## src/rtl/uart_byte_receiver_pkg.sv

```systemverilog
// Shared types and helpers for the UART byte receiver.
package uart_byte_receiver_pkg;

  typedef enum logic [2:0] {
    IDLE,
    START,
    DATA,
    STOP,
    BREAK
  } uart_rx_state_t;

  // Clocks per oversample tick, never below 1.
  function automatic int unsigned baud_div(input int unsigned clk_freq,
                                           input int unsigned baud_rate,
                                           input int unsigned oversample);
    int unsigned d;
    d = clk_freq / (baud_rate * oversample);
    return (d == 0) ? 1 : d;
  endfunction

endpackage

```

## src/rtl/uart_byte_receiver_if.sv

```systemverilog
// Receiver-facing signal bundle: serial line in, byte/strobe/status out.
interface uart_byte_receiver_if;
  logic       rx;
  logic [7:0] data;
  logic       dataReady;
  logic       frameError;
  logic       busy;

  modport master (output rx, input data, input dataReady, input frameError, input busy);
  modport slave  (input rx, output data, output dataReady, output frameError, output busy);
endinterface

```

## src/rtl/uart_byte_receiver_baud_tick.sv

```systemverilog
// Oversample tick generator; counter parked at zero while disabled so the
// tick phase follows the start-bit edge.
module uart_baud_tick #(
  parameter int unsigned CLK_FREQ   = 100000000,
  parameter int unsigned BAUD_RATE  = 115200,
  parameter int unsigned OVERSAMPLE = 16
) (
  input  logic clk,
  input  logic rst,
  input  logic enable,
  output logic tick
);
  import uart_byte_receiver_pkg::*;

  localparam int unsigned DIV = baud_div(CLK_FREQ, BAUD_RATE, OVERSAMPLE);
  localparam int unsigned CW  = $clog2(DIV) + 1;
  localparam logic [CW-1:0] CNT_LAST = CW'(DIV - 1);

  logic [CW-1:0] cnt;

  always_ff @(posedge clk or negedge rst) begin
    if (!rst)                 cnt <= '0;
    else if (!enable)         cnt <= '0;
    else if (cnt == CNT_LAST) cnt <= '0;
    else                      cnt <= cnt + 1'b1;
  end

  assign tick = enable && (cnt == CNT_LAST);

endmodule

```

## src/rtl/uart_byte_receiver.sv

```systemverilog
// 8N1 UART receiver with 2-flop input synchronizer.
// Define UART_RX_MAJORITY_EN for 3-sample majority voting on data/stop bits.
module uart_byte_receiver
  import uart_byte_receiver_pkg::*;
#(
  parameter int unsigned CLK_FREQ   = 100000000,
  parameter int unsigned BAUD_RATE  = 115200,
  parameter int unsigned OVERSAMPLE = 16
) (
  input logic           clk,
  input logic           rst,
  uart_byte_receiver_if.slave bus
);

  localparam int unsigned SC_W = $clog2(OVERSAMPLE);
  localparam logic [SC_W-1:0] SC_LAST = SC_W'(OVERSAMPLE - 1);
  localparam logic [SC_W-1:0] SC_HALF = SC_W'(OVERSAMPLE / 2 - 1);

  uart_rx_state_t  state, state_n;
  logic [SC_W-1:0] sc, sc_n;
  logic [2:0]      bc, bc_n;
  logic [7:0]      shreg, shreg_n, data, data_n;
  logic            ready, ready_n, ferr, ferr_n, brk_hi, brk_hi_n;
  logic            rx_m, rx_s, tick, bit_val;

  uart_baud_tick #(
    .CLK_FREQ  (CLK_FREQ),
    .BAUD_RATE (BAUD_RATE),
    .OVERSAMPLE(OVERSAMPLE)
  ) u_tick (
    .clk   (clk),
    .rst   (rst),
    .enable(state != IDLE),
    .tick  (tick)
  );

`ifdef UART_RX_MAJORITY_EN
  // sc runs half a bit behind the bit cell, so sc = LAST-2..LAST are the
  // three ticks centred on mid-bit; the last one is the decision tick.
  logic [1:0] votes, votes_n;

  always_comb begin
    votes_n = votes;
    if (tick && (state == DATA || state == STOP)) begin
      if (sc == SC_LAST - SC_W'(2)) votes_n[0] = rx_s;
      if (sc == SC_LAST - SC_W'(1)) votes_n[1] = rx_s;
    end
  end

  always_ff @(posedge clk or negedge rst) begin
    if (!rst) votes <= '0;
    else      votes <= votes_n;
  end

  assign bit_val = (votes[0] & votes[1]) | (votes[0] & rx_s) | (votes[1] & rx_s);
`else
  assign bit_val = rx_s;
`endif

  always_ff @(posedge clk or negedge rst) begin
    if (!rst) begin
      rx_m   <= 1'b1;
      rx_s   <= 1'b1;
      state  <= IDLE;
      sc     <= '0;
      bc     <= '0;
      shreg  <= '0;
      data   <= '0;
      ready  <= 1'b0;
      ferr   <= 1'b0;
      brk_hi <= 1'b0;
    end else begin
      rx_m   <= bus.rx;
      rx_s   <= rx_m;
      state  <= state_n;
      sc     <= sc_n;
      bc     <= bc_n;
      shreg  <= shreg_n;
      data   <= data_n;
      ready  <= ready_n;
      ferr   <= ferr_n;
      brk_hi <= brk_hi_n;
    end
  end

  always_comb begin
    state_n  = state;
    sc_n     = sc;
    bc_n     = bc;
    shreg_n  = shreg;
    data_n   = data;
    ready_n  = 1'b0;
    ferr_n   = 1'b0;
    brk_hi_n = brk_hi;
    unique case (state)
      IDLE: begin
        sc_n = '0;
        if (!rx_s) state_n = START;
      end
      START: if (tick) begin
        if (sc == SC_HALF) begin
          sc_n    = '0;
          bc_n    = '0;
          state_n = rx_s ? IDLE : DATA;
        end else sc_n = sc + 1'b1;
      end
      DATA: if (tick) begin
        if (sc == SC_LAST) begin
          sc_n    = '0;
          shreg_n = {bit_val, shreg[7:1]};
          bc_n    = bc + 1'b1;
          if (bc == 3'd7) state_n = STOP;
        end else sc_n = sc + 1'b1;
      end
      STOP: if (tick) begin
        if (sc == SC_LAST) begin
          sc_n = '0;
          if (bit_val) begin
            data_n  = shreg;
            ready_n = 1'b1;
            state_n = IDLE;
          end else begin
            ferr_n   = 1'b1;
            brk_hi_n = 1'b0;
            state_n  = BREAK;
          end
        end else sc_n = sc + 1'b1;
      end
      // Line must stay high across a whole tick interval before re-arming.
      BREAK: begin
        if (!rx_s) brk_hi_n = 1'b0;
        else if (tick) begin
          if (brk_hi) state_n = IDLE;
          else        brk_hi_n = 1'b1;
        end
      end
      default: state_n = IDLE;
    endcase
  end

  assign bus.data       = data;
  assign bus.dataReady  = ready;
  assign bus.frameError = ferr;
  assign bus.busy       = (state != IDLE);

endmodule

```

## src/flat_wrapper.sv

```systemverilog
// flat-port wrapper written by rule: the top's interface ports become plain ports
module uart_byte_receiver_flat import uart_byte_receiver_pkg::*;
#(
  parameter int unsigned CLK_FREQ   = 100000000,
  parameter int unsigned BAUD_RATE  = 115200,
  parameter int unsigned OVERSAMPLE = 16
)
  (clk, rst, bus_rx, bus_data, bus_dataReady, bus_frameError, bus_busy);
  uart_byte_receiver_if bus_i ();
  input logic clk;
  input logic rst;
  input wire logic [$bits(bus_i.rx)-1:0] bus_rx;
  output wire logic [$bits(bus_i.data)-1:0] bus_data;
  output wire logic [$bits(bus_i.dataReady)-1:0] bus_dataReady;
  output wire logic [$bits(bus_i.frameError)-1:0] bus_frameError;
  output wire logic [$bits(bus_i.busy)-1:0] bus_busy;
  assign bus_i.rx = bus_rx;
  assign bus_data = bus_i.data;
  assign bus_dataReady = bus_i.dataReady;
  assign bus_frameError = bus_i.frameError;
  assign bus_busy = bus_i.busy;
  uart_byte_receiver #(.CLK_FREQ(CLK_FREQ), .BAUD_RATE(BAUD_RATE), .OVERSAMPLE(OVERSAMPLE)) u_core (.clk(clk), .rst(rst), .bus(bus_i));
endmodule
```

## config.mk

```make
export PLATFORM = ihp-sg13g2
export DESIGN_NAME = uart_byte_receiver_flat
export DESIGN_NICKNAME = d
export VERILOG_FILES = /design/src/rtl/uart_byte_receiver_pkg.sv /design/src/rtl/uart_byte_receiver_if.sv /design/src/rtl/uart_byte_receiver_baud_tick.sv /design/src/rtl/uart_byte_receiver.sv /design/src/flat_wrapper.sv
export SDC_FILE = /design/constraint.sdc
export NUM_CORES = 1
export LEC_CHECK = 0
export BUFFER_PORTS_ARGS = -buffer_cell sg13g2_buf_1
export CELL_PAD_IN_SITES_DETAIL_PLACEMENT = 0
export CELL_PAD_IN_SITES_GLOBAL_PLACEMENT = 1
export CORE_MARGIN = 24
export CORE_UTILIZATION = 52
export CTS_CLUSTER_DIAMETER = 120
export CTS_CLUSTER_SIZE = 5
export DETAILED_ROUTE_END_ITERATION = 10
export GPL_ROUTABILITY_DRIVEN = 0
export PLACE_DENSITY_LB_ADDON = 0.1
export SYNTH_ARGS = -nofsm -noshare
export SYNTH_HDL_FRONTEND = slang
export SYNTH_HIERARCHICAL = 1
export SYNTH_SLANG_ARGS = --single-unit
```

## constraint.sdc

```tcl
create_clock -name clk -period 5 [get_ports clk]
set_input_delay 0 -clock clk [delete_from_list [all_inputs] [get_ports clk]]
set_output_delay 0 -clock clk [all_outputs]
set_load 0.005 [all_outputs]
```

==> summary by stage, run 1 <==
Global routing
Metal2 is the most crowded layer. The total congestion overflow is 0. The global routing usage on Metal2 is a little over a tenth.

The largest net degree at the start of global routing is 9. Global routing used 6.79% of the available Metal3 tracks. The number of antenna violations at the first check in global routing came to 0. The via count of the first global-routing pass was 1248. Global routing used 0% of the available Metal4 tracks. The global-route usage over all layers is between 4 and 5%. The wire length of the first global-routing pass is 7420 um.

STA
Setup violations remaining at the end of the flow were counted as 0. At the pin with the least slew margin, the transition time is ~270 ps. Subtracting the final worst setup slack from the clock period gives 1790 ps. The final count of pins violating max slew was 0. For the final routed database, the setup TNS stands at 0 ps.

The max-fanout violation count is 0. The relative slew slack is between 80% and 90%. The upper clock frequency limit is around 560 MHz. Setup repair after global routing left no endpoint under its margin. Final hold analysis gives a worst-case slack of 48.5 ps. The share of the clock period used by the worst path after layout is 35.9%. The number of failing hold endpoints at the final stage came to 0. Across the routed clock network, the largest skew measured is roughly 3.4 ps.

Clocking
Clock tree synthesis selected as its root buffer the cell buf_4. The number of cells upsized or downsized after cts is 0. For the worst-skew pair, the clock arrives at the later sink with an insertion delay of 220 ps. TritonCTS built the clock tree. The clock transition at the register clock pins on the worst setup and hold paths after CTS is 40 ps. The H-tree was split into 3 levels. After clock tree synthesis, the flow added hold-fix buffers numbering 1.

The number of buffers created by CTS is 9. The longest clock path from root to sink contains 2 buffers. The total clock sinks is 38.

After clock tree synthesis, the setup repair step added 0 buffers.

Min path
In this run the worst hold path is classified as primary input to async pin.

Layout
At the end of the flow the core is filled with cells to 61.2%. The final antenna diode count is 0. In the layout the commonest cells are dfrbpq_1 (38), buf_1 (25), mux2_1 (17), nor2_1 (15), inv_1 (14). Leaving out fill and tap cells, the most frequent cell in the layout is dfrbpq_1. Cells with a size suffix above 1 make up 6.38% of the layout.

At the end of the flow, the number of nets in the layout was 191. The area added between synthesis and finish is 8.58%.

Pwr
The total power draw is 626 uW. The power density normalized to cell area is 184 nW/um^2. The worst-case IR drop observed on VDD is 1.14 mV. In this run the static leakage power is roughly 0.15 uW.

Route
The detailed router placed 1158 vias in this run. The detailed-route wire length is between 4000 and 5000 um. The detailed-router iteration count before antenna repair is 4. The DRC violation count after routing is 0. The average routed wire per standard cell is 23.6 um. In the detailed route, the total length drawn on Metal3 is 2060 um.

The detail route stage leaves a number of antenna-violating nets equal to 0. The detailed router finished its first iteration with 31 violations. The detailed-routed wire length on Metal4 is 0 um.

The wire length the detailed router placed on Metal2 is about 2400 um. The number of vias per cell after detailed routing is 6.16.

Run status
The run finished with clean final reports.

Die
The die covers 15800 um^2. The x dimension of the die is 126 um. For this design the top-level I/O count stands at 14. The overall die height is ~130 um. The initialized floorplan defines 19 standard-cell rows. The flow inserted 0 tap cells. For this configuration, the core starts out at a cell density of 56.4%. The core region is 5550 um^2.

Synth
The total standard cell area after synthesis is 3130 um^2. The area share of the leading cell type in the synthesized netlist is 59.5%. The count of warnings emitted by yosys is 5. The cell count after synthesis is 156. A synthesized cell averages roughly 20 um^2.

Summing the sequential cell areas from Yosys gives between 50% and 60% of the chip area. The post-synthesis sequential element count is 38. The number of nets handed over by synthesis was about 160. Counting distinct cell types in the post-synthesis netlist gives 27. The cell type contributing the most total cell area after synthesis is dfrbpq_1. Yosys attributes the largest share of cell area to dfrbpq_1 (60%), mux2_1 (9.9%), o21ai_1 (3.8%), nor2_1 (3.5%), inv_1 (2.1%).

Critical path
Measured in cells, the most critical reg-to-reg path has a length of 8. The element type at the critical path end is a flop. For the worst setup path, the data arrival time is ~1900 ps. Data on the critical path is required at its endpoint by 5100 ps. Of all nets on the critical path, the largest fanout is 8.

The class of the most critical setup path is flop to flop. The kind of launch point of the worst setup path is a flop.

Flow run
The max-cap violation count is 0.

Place
The detailed placement HPWL is 3380 um. The count of buffers added on input and output ports is 13.
## sequential cells by signal (all words and copies together) (netlist names)
register and count:
u_core/bus.frameError 1, u_core/shreg 8, u_core/bus.data 8, u_core/bc 3, u_core/u_tick/cnt 7, u_core/brk_hi 1
u_core/rx_m 1, u_core/bit_val 1, u_core/bus.dataReady 1, u_core/sc 4, u_core/state 3
## per-layer routing
metal / part of all wire [%] / vias up
Metal1: - / 634
Metal4: 0 / 0
Metal5: 0 / -
Metal3: 46 / 2
Metal2: 54 / 522
## logic make-up after synthesis
| logic type | after synthesis | synth area share (%) |
|---|---|---|
| XOR/XNOR | 4 | 1.86 |
| AO/OA/AOI/OAI | 27 | 8.64 |
| AND/OR/NAND/NOR | 52 | 15.1 |
| flip-flops | 38 | 59.5 |
| buffers and inverters | 17 | 4.35 |
| multiplexers | 18 | 10.5 |
## cell type report
cell class	count	area, um^2
clock inverter	2	10.9
fill	295	2150
inverter	12	65.3
sequential	38	1860
timing repair buffer	26	198
multi-input combinational	101	1130
clock buffer	9	131
## cell usage after synthesis
| cell type | count |
|---|---|
| a21o_1 | 4 |
| a21oi_1 | 6 |
| a221oi_1 | 1 |
| a22oi_1 | 3 |
| and2_1 | 4 |
| and3_1 | 2 |
| and4_1 | 2 |
| and4_2 | 1 |
| buf_1 | 2 |
| buf_2 | 1 |
| buf_8 | 2 |
| dfrbpq_1 | 38 |
| inv_1 | 12 |
| mux2_1 | 17 |
| mux2_2 | 1 |
| nand2_1 | 6 |
| nand2b_1 | 5 |
| nand3_1 | 7 |
| nand4_1 | 4 |
| nor2_1 | 15 |
| nor2b_1 | 1 |
| nor3_1 | 3 |
| nor3_2 | 1 |
| o21ai_1 | 13 |
| or2_1 | 1 |
| xnor2_1 | 2 |
| xor2_1 | 2 |
## power by group
group | internal [uW] | total [uW] | switching [uW]
combinational | 18.1 | 38.5 | 20.3
clock | 67.0 | 130 | 63.0
sequential | 441 | 458 | 16.7
## worst paths after layout
kind,from,to,slack [ps]
max,u_core/u_tick/cnt[0],u_core/shreg[2],3210
min,rst,u_core/u_tick/cnt[4],50
max reg2reg,u_core/u_tick/cnt[0],u_core/shreg[2],3210
min reg2reg,u_core/rx_m,u_core/bit_val,200
max in group asynchronous,rst,u_core/bus.dataReady,4220
min in group clk,u_core/rx_m,u_core/bit_val,200
## through the flow
stage | cell area [um^2] | setup slack, ps | instances
6_report | 3400 | 3210 | 188
3_5_place_dp | 3240 | 3210 | 176
4_1_cts | 3400 | 3200 | 188
2_1_floorplan | 3130 | 3390 | 156
5_1_grt | 3400 | 3070 | 188
3_3_place_gp | 3240 | 3240 | 176
## worst max-delay path: stages (launching register included)
cell	delay (ps)
dfrbpq_1	240
and4_1	200
and3_1	140
buf_1	160
and4_1	210
nand2_1	90
nor2_1	170
buf_1	250
mux2_1	210
No activity file was read; power rests on OpenSTA's default activity.
==> inputs of run 2 (changes only) <==
- CORE_UTILIZATION: 52 -> 44
- clock period: 5 -> 1.5 ns (I/O delays scaled with it)
==> run 2 against run 1 <==
Routed wire length rose by 2.8%. Critical path type unchanged. Via count rose by 6.6%. Clock power rose to 3.4 times the previous value. Core utilization down 8.2 points. Clock skew up 1.0 ps. Count of clock-buffer cells in the layout unchanged. Sequential power grew to 3.3 times the previous value.
==> summary by stage, run 2 (synthesized netlist as in run 1, its figures left out) <==
Critical path
The largest stage delay on the critical path is 210 ps (was 250 ps). The startpoint of the worst register-to-register path is u_core/u_tick/cnt[2] (was u_core/u_tick/cnt[0]). The kind of launch point of the worst setup path is a flop (unchanged). The element type at the critical path end is a flop (unchanged). The dominant delay contributor by cell family on the critical path was simple AND/OR/NAND/NOR gates (unchanged).

The class of the most critical setup path is flop to flop (unchanged). The register-to-register setup slack was 90 ps (was 3210 ps). The data required time at the worst endpoint is 1620 ps (was 5100 ps). The endpoint of the lowest-slack register-to-register path is u_core/bc[0] (was u_core/shreg[2]). The highest net fanout along the worst path is 4 (was 8). The data arrival time of the critical path came to 1530 ps (was 1890 ps).

The critical path's slowest cell is dfrbpq_1 (was buf_1). The number of cells on the worst reg-to-reg path is 8 (unchanged). Cells along the critical path: and4_1 -> and3_1 -> nand4_1 -> buf_2 -> nor2_1 -> o21ai_1 -> buf_1 -> mux2_1 (was and4_1 -> and3_1 -> buf_1 -> and4_1 -> nand2_1 -> nor2_1 -> buf_1 -> mux2_1). The count of buffering cells on the critical path with inverters included is 2 (unchanged).

Layout
The layout filler cell count was 377 (was 295). The count of non-filler cells in the finished layout is 205 (was 188). Largest registers in the final layout: u_core/bus.data x8, u_core/shreg x8, u_core/u_tick/cnt x7 (unchanged).

Commonest cells after routing, fill and taps aside: dfrbpq_1 (38), buf_1 (37), mux2_1 (17), inv_1 (14) (was dfrbpq_1 (38), buf_1 (25), mux2_1 (17), nor2_1 (15), inv_1 (14)). The area added between synthesis and finish is 13.1% (was 8.58%). The design area is 3540 um^2 (was 3400 um^2).

The most frequent standard cell in the layout excluding fill and tap cells is dfrbpq_1 (unchanged). The number of nets at the end of the flow is 208 (was 191). The final antenna diode count is 0 (unchanged).

The share of cells above drive strength 1 was 9.27% (was 6.38%).

Die
The area of the core region is 6670 um^2 (was 5550 um^2). The die area came to 17500 um^2 (was 15800 um^2). The x dimension of the die came to 132 um (was 126 um). The number of tap cells added at floorplan was 0 (unchanged). The initial core utilization is 46.9% (was 56.4%). The number of ports placed on the die boundary is 14 (unchanged). The overall die height is 132 um (was 126 um). The row count was 21 (was 19).

Place
The cell area after placement is 3330 um^2 (was 3240 um^2). The detailed placement HPWL was 3410 um (was 3380 um). The number of input and output port buffers inserted came to 13 (unchanged). The post-placement cell count came to 188 (was 176).

Pwr
The power density normalized to cell area is 599 nW/um^2 (was 184 nW/um^2). The switching power share of the total is 16.6% (was 16.0%). The cell-internal power is 1770 uW (was 526 uW). The power share of the sequential group was 71.0% (was 73.1%).

The worst ir drop on vdd is 3.66 mV (was 1.14 mV). The part of the power in the clock network came to 21.1% (was 20.8%). The combinational cell fraction of total power was 7.9% (was 6.1%). The leakage power total came to 0.208 uW (was 0.148 uW). The switching power is 352 uW (was 100 uW). The total power draw is 2120 uW (was 626 uW).

Global routing
The number of antenna violations at the first check in global routing is 0 (unchanged). The global-route usage over all layers is 3.95% (was 4.29%). The via count of the first global-routing pass is 1269 (was 1248).

The total congestion overflow is 0 (unchanged). The wire length of the first global-routing pass is 7560 um (was 7420 um). The largest net degree at the start of global routing is 9 (unchanged).

STA
The worst clock skew is 4.41 ps (was 3.41 ps). The final count of pins violating max slew is 0 (unchanged). The minimum clock period came to 1410 ps (was 1790 ps). The count of final setup violators was 0 (unchanged). The slew at the pin closest to its max-slew limit is 233 ps (was 273 ps).

The upper clock frequency limit is 709 MHz (was 558 MHz). The share of the clock period used by the worst path after layout is 94.1% (was 35.9%). The relative slew slack came to 90.7% (was 89.1%). The max-fanout violation count is 0 (unchanged).

The number of failing hold endpoints at the final stage is 0 (unchanged).

Clocking
The total clock sinks is 38 (unchanged). The buffer type at the clock tree root is buf_4 (unchanged). The deepest clock path buffer count was 2 (unchanged). The clock transition at the register clock pins on the worst setup and hold paths after CTS is 40 ps (about the same). The insertion delay to the later sink of the worst-skew pair was 230 ps (was 220 ps).

The CTS H-tree depth is 3 (unchanged). The number of buffers created by CTS is 9 (unchanged). The TritonCTS clock tree is done (unchanged).

Route
The average routed wire per standard cell is 22.3 um (was 23.6 um). The number of vias per cell after detailed routing is 6.02 (was 6.16). The post-route antenna net violation count is 0 (unchanged). The via count is 1235 (was 1158). The detailed-router iteration count before antenna repair is 4 (unchanged). The initial detailed-routing violation count was 59 (was 31).

The detailed-route wire length is 4570 um (was 4440 um). The DRC violation count after routing came to 0 (unchanged).

Min path
The classification of the worst-slack hold path is primary input to async pin (unchanged).

Run status
Run status: complete, no violations (unchanged).

Flow run
The max-cap violation count is 0 (unchanged).
## run 2: worst register-to-register path: cells and delay by family, from the launching register on
family,cells,stage delay (ps)
compound gates,1,140
buf+inv,2,240
flops,1,210
mux,1,110
simple gates,4,590
## run 2: per-layer routing
metal / routed length, um / track usage [%]
Metal2: 2420 / 9.81
Metal5: 0 / 0
Metal3: 2120 / 6.36
Metal4: 25 / 0
## run 2: what timing repair did
item                                    CTS  global route
resized for setup                         0             4
endpoints found under the setup margin    0            18
hold buffers                              1             0
hold endpoints to repair                  1             0
setup buffers                             0             5
## run 2: cell type report
class	instances	area (um^2)	share of cell area, %
flip-flops and latches	38	1860	52.6
multi-input cells	101	1140	32.2
repair buffers	43	330	9.34
clock buffers	9	131	3.69
inverters	12	65.3	1.85
clock inverters	2	10.9	0.308
## run 2: power by group through the flow
stage | Clock (uW) | Sequential, uW | Combinational [uW]
CTS | 460 | 1500 | 167
floorplan | 0 | 1520 | 91.5
global placement | 0 | 1520 | 158
finish | 447 | 1500 | 167
global route | 504 | 1510 | 189
detailed placement | 0 | 1520 | 163
## run 2: how the worst max path moves through the flow
stage | cells after the start | end | slack (ps) | from
CTS | 7 | u_core/bus.data[6] | 20 | u_core/u_tick/cnt[2]
global route | 8 | u_core/bc[0] | -10 | u_core/u_tick/cnt[2]
finish | 8 | u_core/bc[0] | 90 | u_core/u_tick/cnt[2]
global placement | 7 | u_core/bus.data[6] | 40 | u_core/u_tick/cnt[2]
floorplan | 9 | u_core/bus.data[7] | 8 | u_core/state[2]
detailed placement | 7 | u_core/bus.data[4] | 40 | u_core/u_tick/cnt[2]
## run 2: metrics by stage
step           hold slack (ps)  setup TNS (ps)  worst slack (ps)  utilization [%]
2_1_floorplan             50.8               0              7.87                -
3_3_place_gp               111               0              36.5             50.0
3_5_place_dp               112               0              37.6             50.0
4_1_cts                   71.9               0              21.7             52.4
5_1_grt                   72.3           -24.8             -11.4             53.0
6_report                  69.2               0              88.6             53.0
==> inputs of run 3 (changes only) <==
- ABC_AREA: unset -> 1
- CORE_UTILIZATION: 44 -> 42
==> run 3 against run 2 <==
Clock power about the same. Sequential share of layout area decreased by 0.64 points. Count of clock-buffer cells in the layout unchanged. Sequential power increased by 7%. Die area increased by 5.7%. Largest cell class unchanged. Largest power group unchanged. Highest routed layer unchanged.
==> summary by stage, run 3 <==
Synth
The number of distinct library cells after synthesis came to 21 (was 27). The cell type contributing the most total cell area after synthesis is dfrbpq_1 (unchanged). The cell with the most instances after synthesis was nand2_1 (was dfrbpq_1). The per-instance average area after synthesis is 15.8 um^2 (was 20.1 um^2).

The post-synth net total came to 209 (was 159). Cell types with the highest counts after synthesis: nand2_1 (43), dfrbpq_1 (38), inv_1 (27), o21ai_1 (22), nor2_1 (21) (was dfrbpq_1 (38), mux2_1 (17), nor2_1 (15), o21ai_1 (13), inv_1 (12)). The share of synthesized area occupied by flip-flops and latches is 57.2% (was 59.5%). Leading cell types by total area after synthesis: dfrbpq_1 (57%), nand2_1 (9.6%), o21ai_1 (6.1%), nor2_1 (4.7%), inv_1 (4.5%) (was dfrbpq_1 (60%), mux2_1 (9.9%), o21ai_1 (3.8%), nor2_1 (3.5%), inv_1 (2.1%)). The total standard cell area after synthesis is 3250 um^2 (was 3130 um^2).

The most common flop cell mapped by yosys is dfrbpq_1 (unchanged). The cell count after synthesis is 206 (was 156). The area share of the leading cell type in the synthesized netlist is 57.2% (was 59.5%). The count of warnings emitted by yosys is 5 (unchanged). The post-synthesis sequential element count is 38 (unchanged).

Die
The number of tap cells added at floorplan is 0 (unchanged). The area of the core region was 7300 um^2 (was 6670 um^2). The row count came to 22 (was 21).

The die area is 18500 um^2 (was 17500 um^2). The overall die height came to 136 um (was 132 um). The initial core utilization is 44.5% (was 46.9%). The x dimension of the die is 136 um (was 132 um). The number of ports placed on the die boundary is 14 (unchanged).

Layout
The area added between synthesis and finish is 10.0% (was 13.1%). The layout filler cell count was 448 (was 377). Largest registers in the final layout: u_core/bus.data x8, u_core/shreg x8, u_core/u_tick/cnt x7 (unchanged). The share of cells above drive strength 1 is 13.5% (was 9.27%). The storage element area was 1860 um^2 (unchanged).

The multi-input logic area is 1160 um^2 (was 1140 um^2). The final antenna diode count came to 0 (unchanged). Commonest cells after routing, fill and taps aside: nand2_1 (43), dfrbpq_1 (38), inv_1 (29), buf_1 (23), o21ai_1 (22) (was dfrbpq_1 (38), buf_1 (37), mux2_1 (17), inv_1 (14)). The count of non-filler cells in the finished layout is 244 (was 205). The most frequent standard cell in the layout excluding fill and tap cells is nand2_1 (was dfrbpq_1). The number of nets at the end of the flow came to 247 (was 208).

Pwr
The cell-internal power is 1980 uW (was 1770 uW). The worst ir drop on vdd is 4.59 mV (was 3.66 mV). The power density normalized to cell area was 739 nW/um^2 (was 599 nW/um^2). The leakage power total came to 0.241 uW (was 0.208 uW). The switching power share of the total is 25.1% (was 16.6%). The switching power is 664 uW (was 352 uW). The power share of the sequential group is 61.0% (was 71.0%).

The combinational cell fraction of total power came to 22.1% (was 7.9%). The total power draw is 2640 uW (was 2120 uW). The part of the power in the clock network is 16.9% (was 21.1%).

Critical path
The class of the most critical setup path was flop to flop (unchanged). The highest net fanout along the worst path came to 8 (was 4). The startpoint of the worst register-to-register path is u_core/u_tick/cnt[0] (was u_core/u_tick/cnt[2]).

The endpoint of the lowest-slack register-to-register path is u_core/bus.data[7] (was u_core/bc[0]). The dominant delay contributor by cell family on the critical path was simple AND/OR/NAND/NOR gates (unchanged). The data required time at the worst endpoint was 1590 ps (was 1620 ps). The count of buffering cells on the critical path with inverters included is 4 (was 2). The largest stage delay on the critical path came to 220 ps (was 210 ps). The cell that appears most often on the critical path is inv_1. The data arrival time of the critical path is 1430 ps (was 1530 ps). The critical path's slowest cell is dfrbpq_1 (unchanged). Cells along the critical path: inv_1 -> nor3_1 -> nand2_1 -> nor2_2 -> inv_1 -> nor3_2 -> nand3_1 -> buf_4 -> buf_2 -> o21ai_1 (was and4_1 -> and3_1 -> nand4_1 -> buf_2 -> nor2_1 -> o21ai_1 -> buf_1 -> mux2_1). The kind of launch point of the worst setup path is a flop (unchanged).

The number of cells on the worst reg-to-reg path is 10 (was 8). The register-to-register setup slack is 160 ps (was 90 ps). The element type at the critical path end is a flop (unchanged).

Min path
The classification of the worst-slack hold path is primary input to async pin (unchanged).

Clocking
The insertion delay to the later sink of the worst-skew pair is 230 ps (about the same). The deepest clock path buffer count is 2 (unchanged). The clock transition at the register clock pins on the worst setup and hold paths after CTS was 40 ps (about the same).

The total clock sinks is 38 (unchanged). The number of buffers created by CTS is 9 (unchanged). The buffer type at the clock tree root is buf_4 (unchanged). The TritonCTS clock tree is done (unchanged).

The CTS H-tree depth is 3 (unchanged).

STA
The upper clock frequency limit is 744 MHz (was 709 MHz). The final count of pins violating max slew was 0 (unchanged). The sum of negative setup slack is 0 ps (unchanged). The minimum clock period is 1340 ps (was 1410 ps). The number of failing hold endpoints at the final stage is 0 (unchanged). The max-fanout violation count was 0 (unchanged). The count of final setup violators is 0 (unchanged). The worst clock skew is 7.68 ps (was 4.41 ps).

The share of the clock period used by the worst path after layout was 89.6% (was 94.1%). The final worst setup slack is 156 ps (was 88.6 ps). The slew at the pin closest to its max-slew limit is 248 ps (was 233 ps). The relative slew slack is 90.1% (was 90.7%).

Route
The average routed wire per standard cell is 19.4 um (was 22.3 um). The number of vias per cell after detailed routing is 5.60 (was 6.02). The via count came to 1366 (was 1235). The post-route antenna net violation count is 0 (unchanged).

The detailed-router iteration count before antenna repair came to 4 (unchanged). The detailed-route wire length is 4720 um (was 4570 um). The DRC violation count after routing was 0 (unchanged).

The initial detailed-routing violation count is 59 (unchanged).

Global routing
The total congestion overflow was 0 (unchanged). The via count of the first global-routing pass came to 1415 (was 1269). The global-route usage over all layers is 3.94% (was 3.95%).

The largest net degree at the start of global routing is 9 (unchanged). The wire length of the first global-routing pass is 8030 um (was 7560 um). The number of antenna violations at the first check in global routing is 0 (unchanged).

Run status
Run status: complete, no violations (unchanged).

Place
The post-placement cell count was 230 (was 188). The number of input and output port buffers inserted is 13 (unchanged). The post-placement worst setup slack is 4.52 ps (was 37.6 ps). The detailed placement HPWL is 3630 um (was 3410 um).

Flow run
The max-cap violation count is 0 (unchanged).
## run 3: cell type report
| cell class | count | share of cell area (%) |
|---|---|---|
| Clock buffer | 9 | 3.65 |
| Clock inverter | 2 | 0.304 |
| Inverter | 30 | 4.71 |
| Multi-Input combinational cell | 135 | 32.5 |
| Sequential cell | 38 | 52.0 |
| Timing Repair Buffer | 30 | 6.79 |
## run 3: through the flow
step | instance area [um^2] | hold WS [ps] | util [%]
after CTS | 3560 | 95.7 | 48.7
after global routing | 3580 | 99.5 | 49.0
after detailed placement | 3390 | 111 | 46.4
after global placement | 3390 | 109 | 46.4
final | 3580 | 90.6 | 49.0
after floorplan | 3250 | 50.8 | -
## run 3: per-layer routing
| metal | routed length [um] | up-vias | track usage (%) |
|---|---|---|---|
| Metal5 | 0 | - | 0 |
| Metal3 | 2160 | 13 | 6.32 |
| Metal1 | - | 758 | - |
| Metal4 | 20 | 0 | 0 |
| Metal2 | 2550 | 595 | 9.83 |
## run 3: how the worst max path moves through the flow
stage / endpoint / slack, ps / cells after the start / startpoint
after floorplan: u_core/shreg[5] / 230 / 11 / u_core/state[2]
after global placement: u_core/bus.data[0] / 100 / 9 / u_core/u_tick/cnt[0]
after detailed placement: u_core/bus.data[7] / 5 / 9 / u_core/u_tick/cnt[0]
after CTS: u_core/bus.data[3] / 10 / 9 / u_core/u_tick/cnt[0]
after global routing: u_core/bus.data[7] / -10 / 10 / u_core/u_tick/cnt[4]
final: u_core/bus.data[7] / 160 / 10 / u_core/u_tick/cnt[0]
## run 3: kinds of logic (layout without fill, tap and decap cells)
family          count (synthesis)  after routing  share of synthesized area (%)
xor+xnor                        2              2                          0.892
simple gates                  103            103                           26.4
buf+inv                        33             71                           7.08
flops                          38             38                           57.2
compound gates                 30             30                           8.42
## run 3: power by group through the flow
stage                     sequential [uW]  combinational [uW]  clock (uW)
after detailed placement             1630                 573           0
final                                1610                 583         448
after global routing                 1620                 668         507
after CTS                            1610                 580         465
after floorplan                      1640                 407           0
after global placement               1630                 578           0
## run 3: what timing repair did
item	4_1_cts	5_1_grt
pin swaps	1	2
setup buffers	1	1
resized for setup	1	4
hold endpoints to repair	1	0
setup endpoints to repair	1	20
hold buffers	1	0
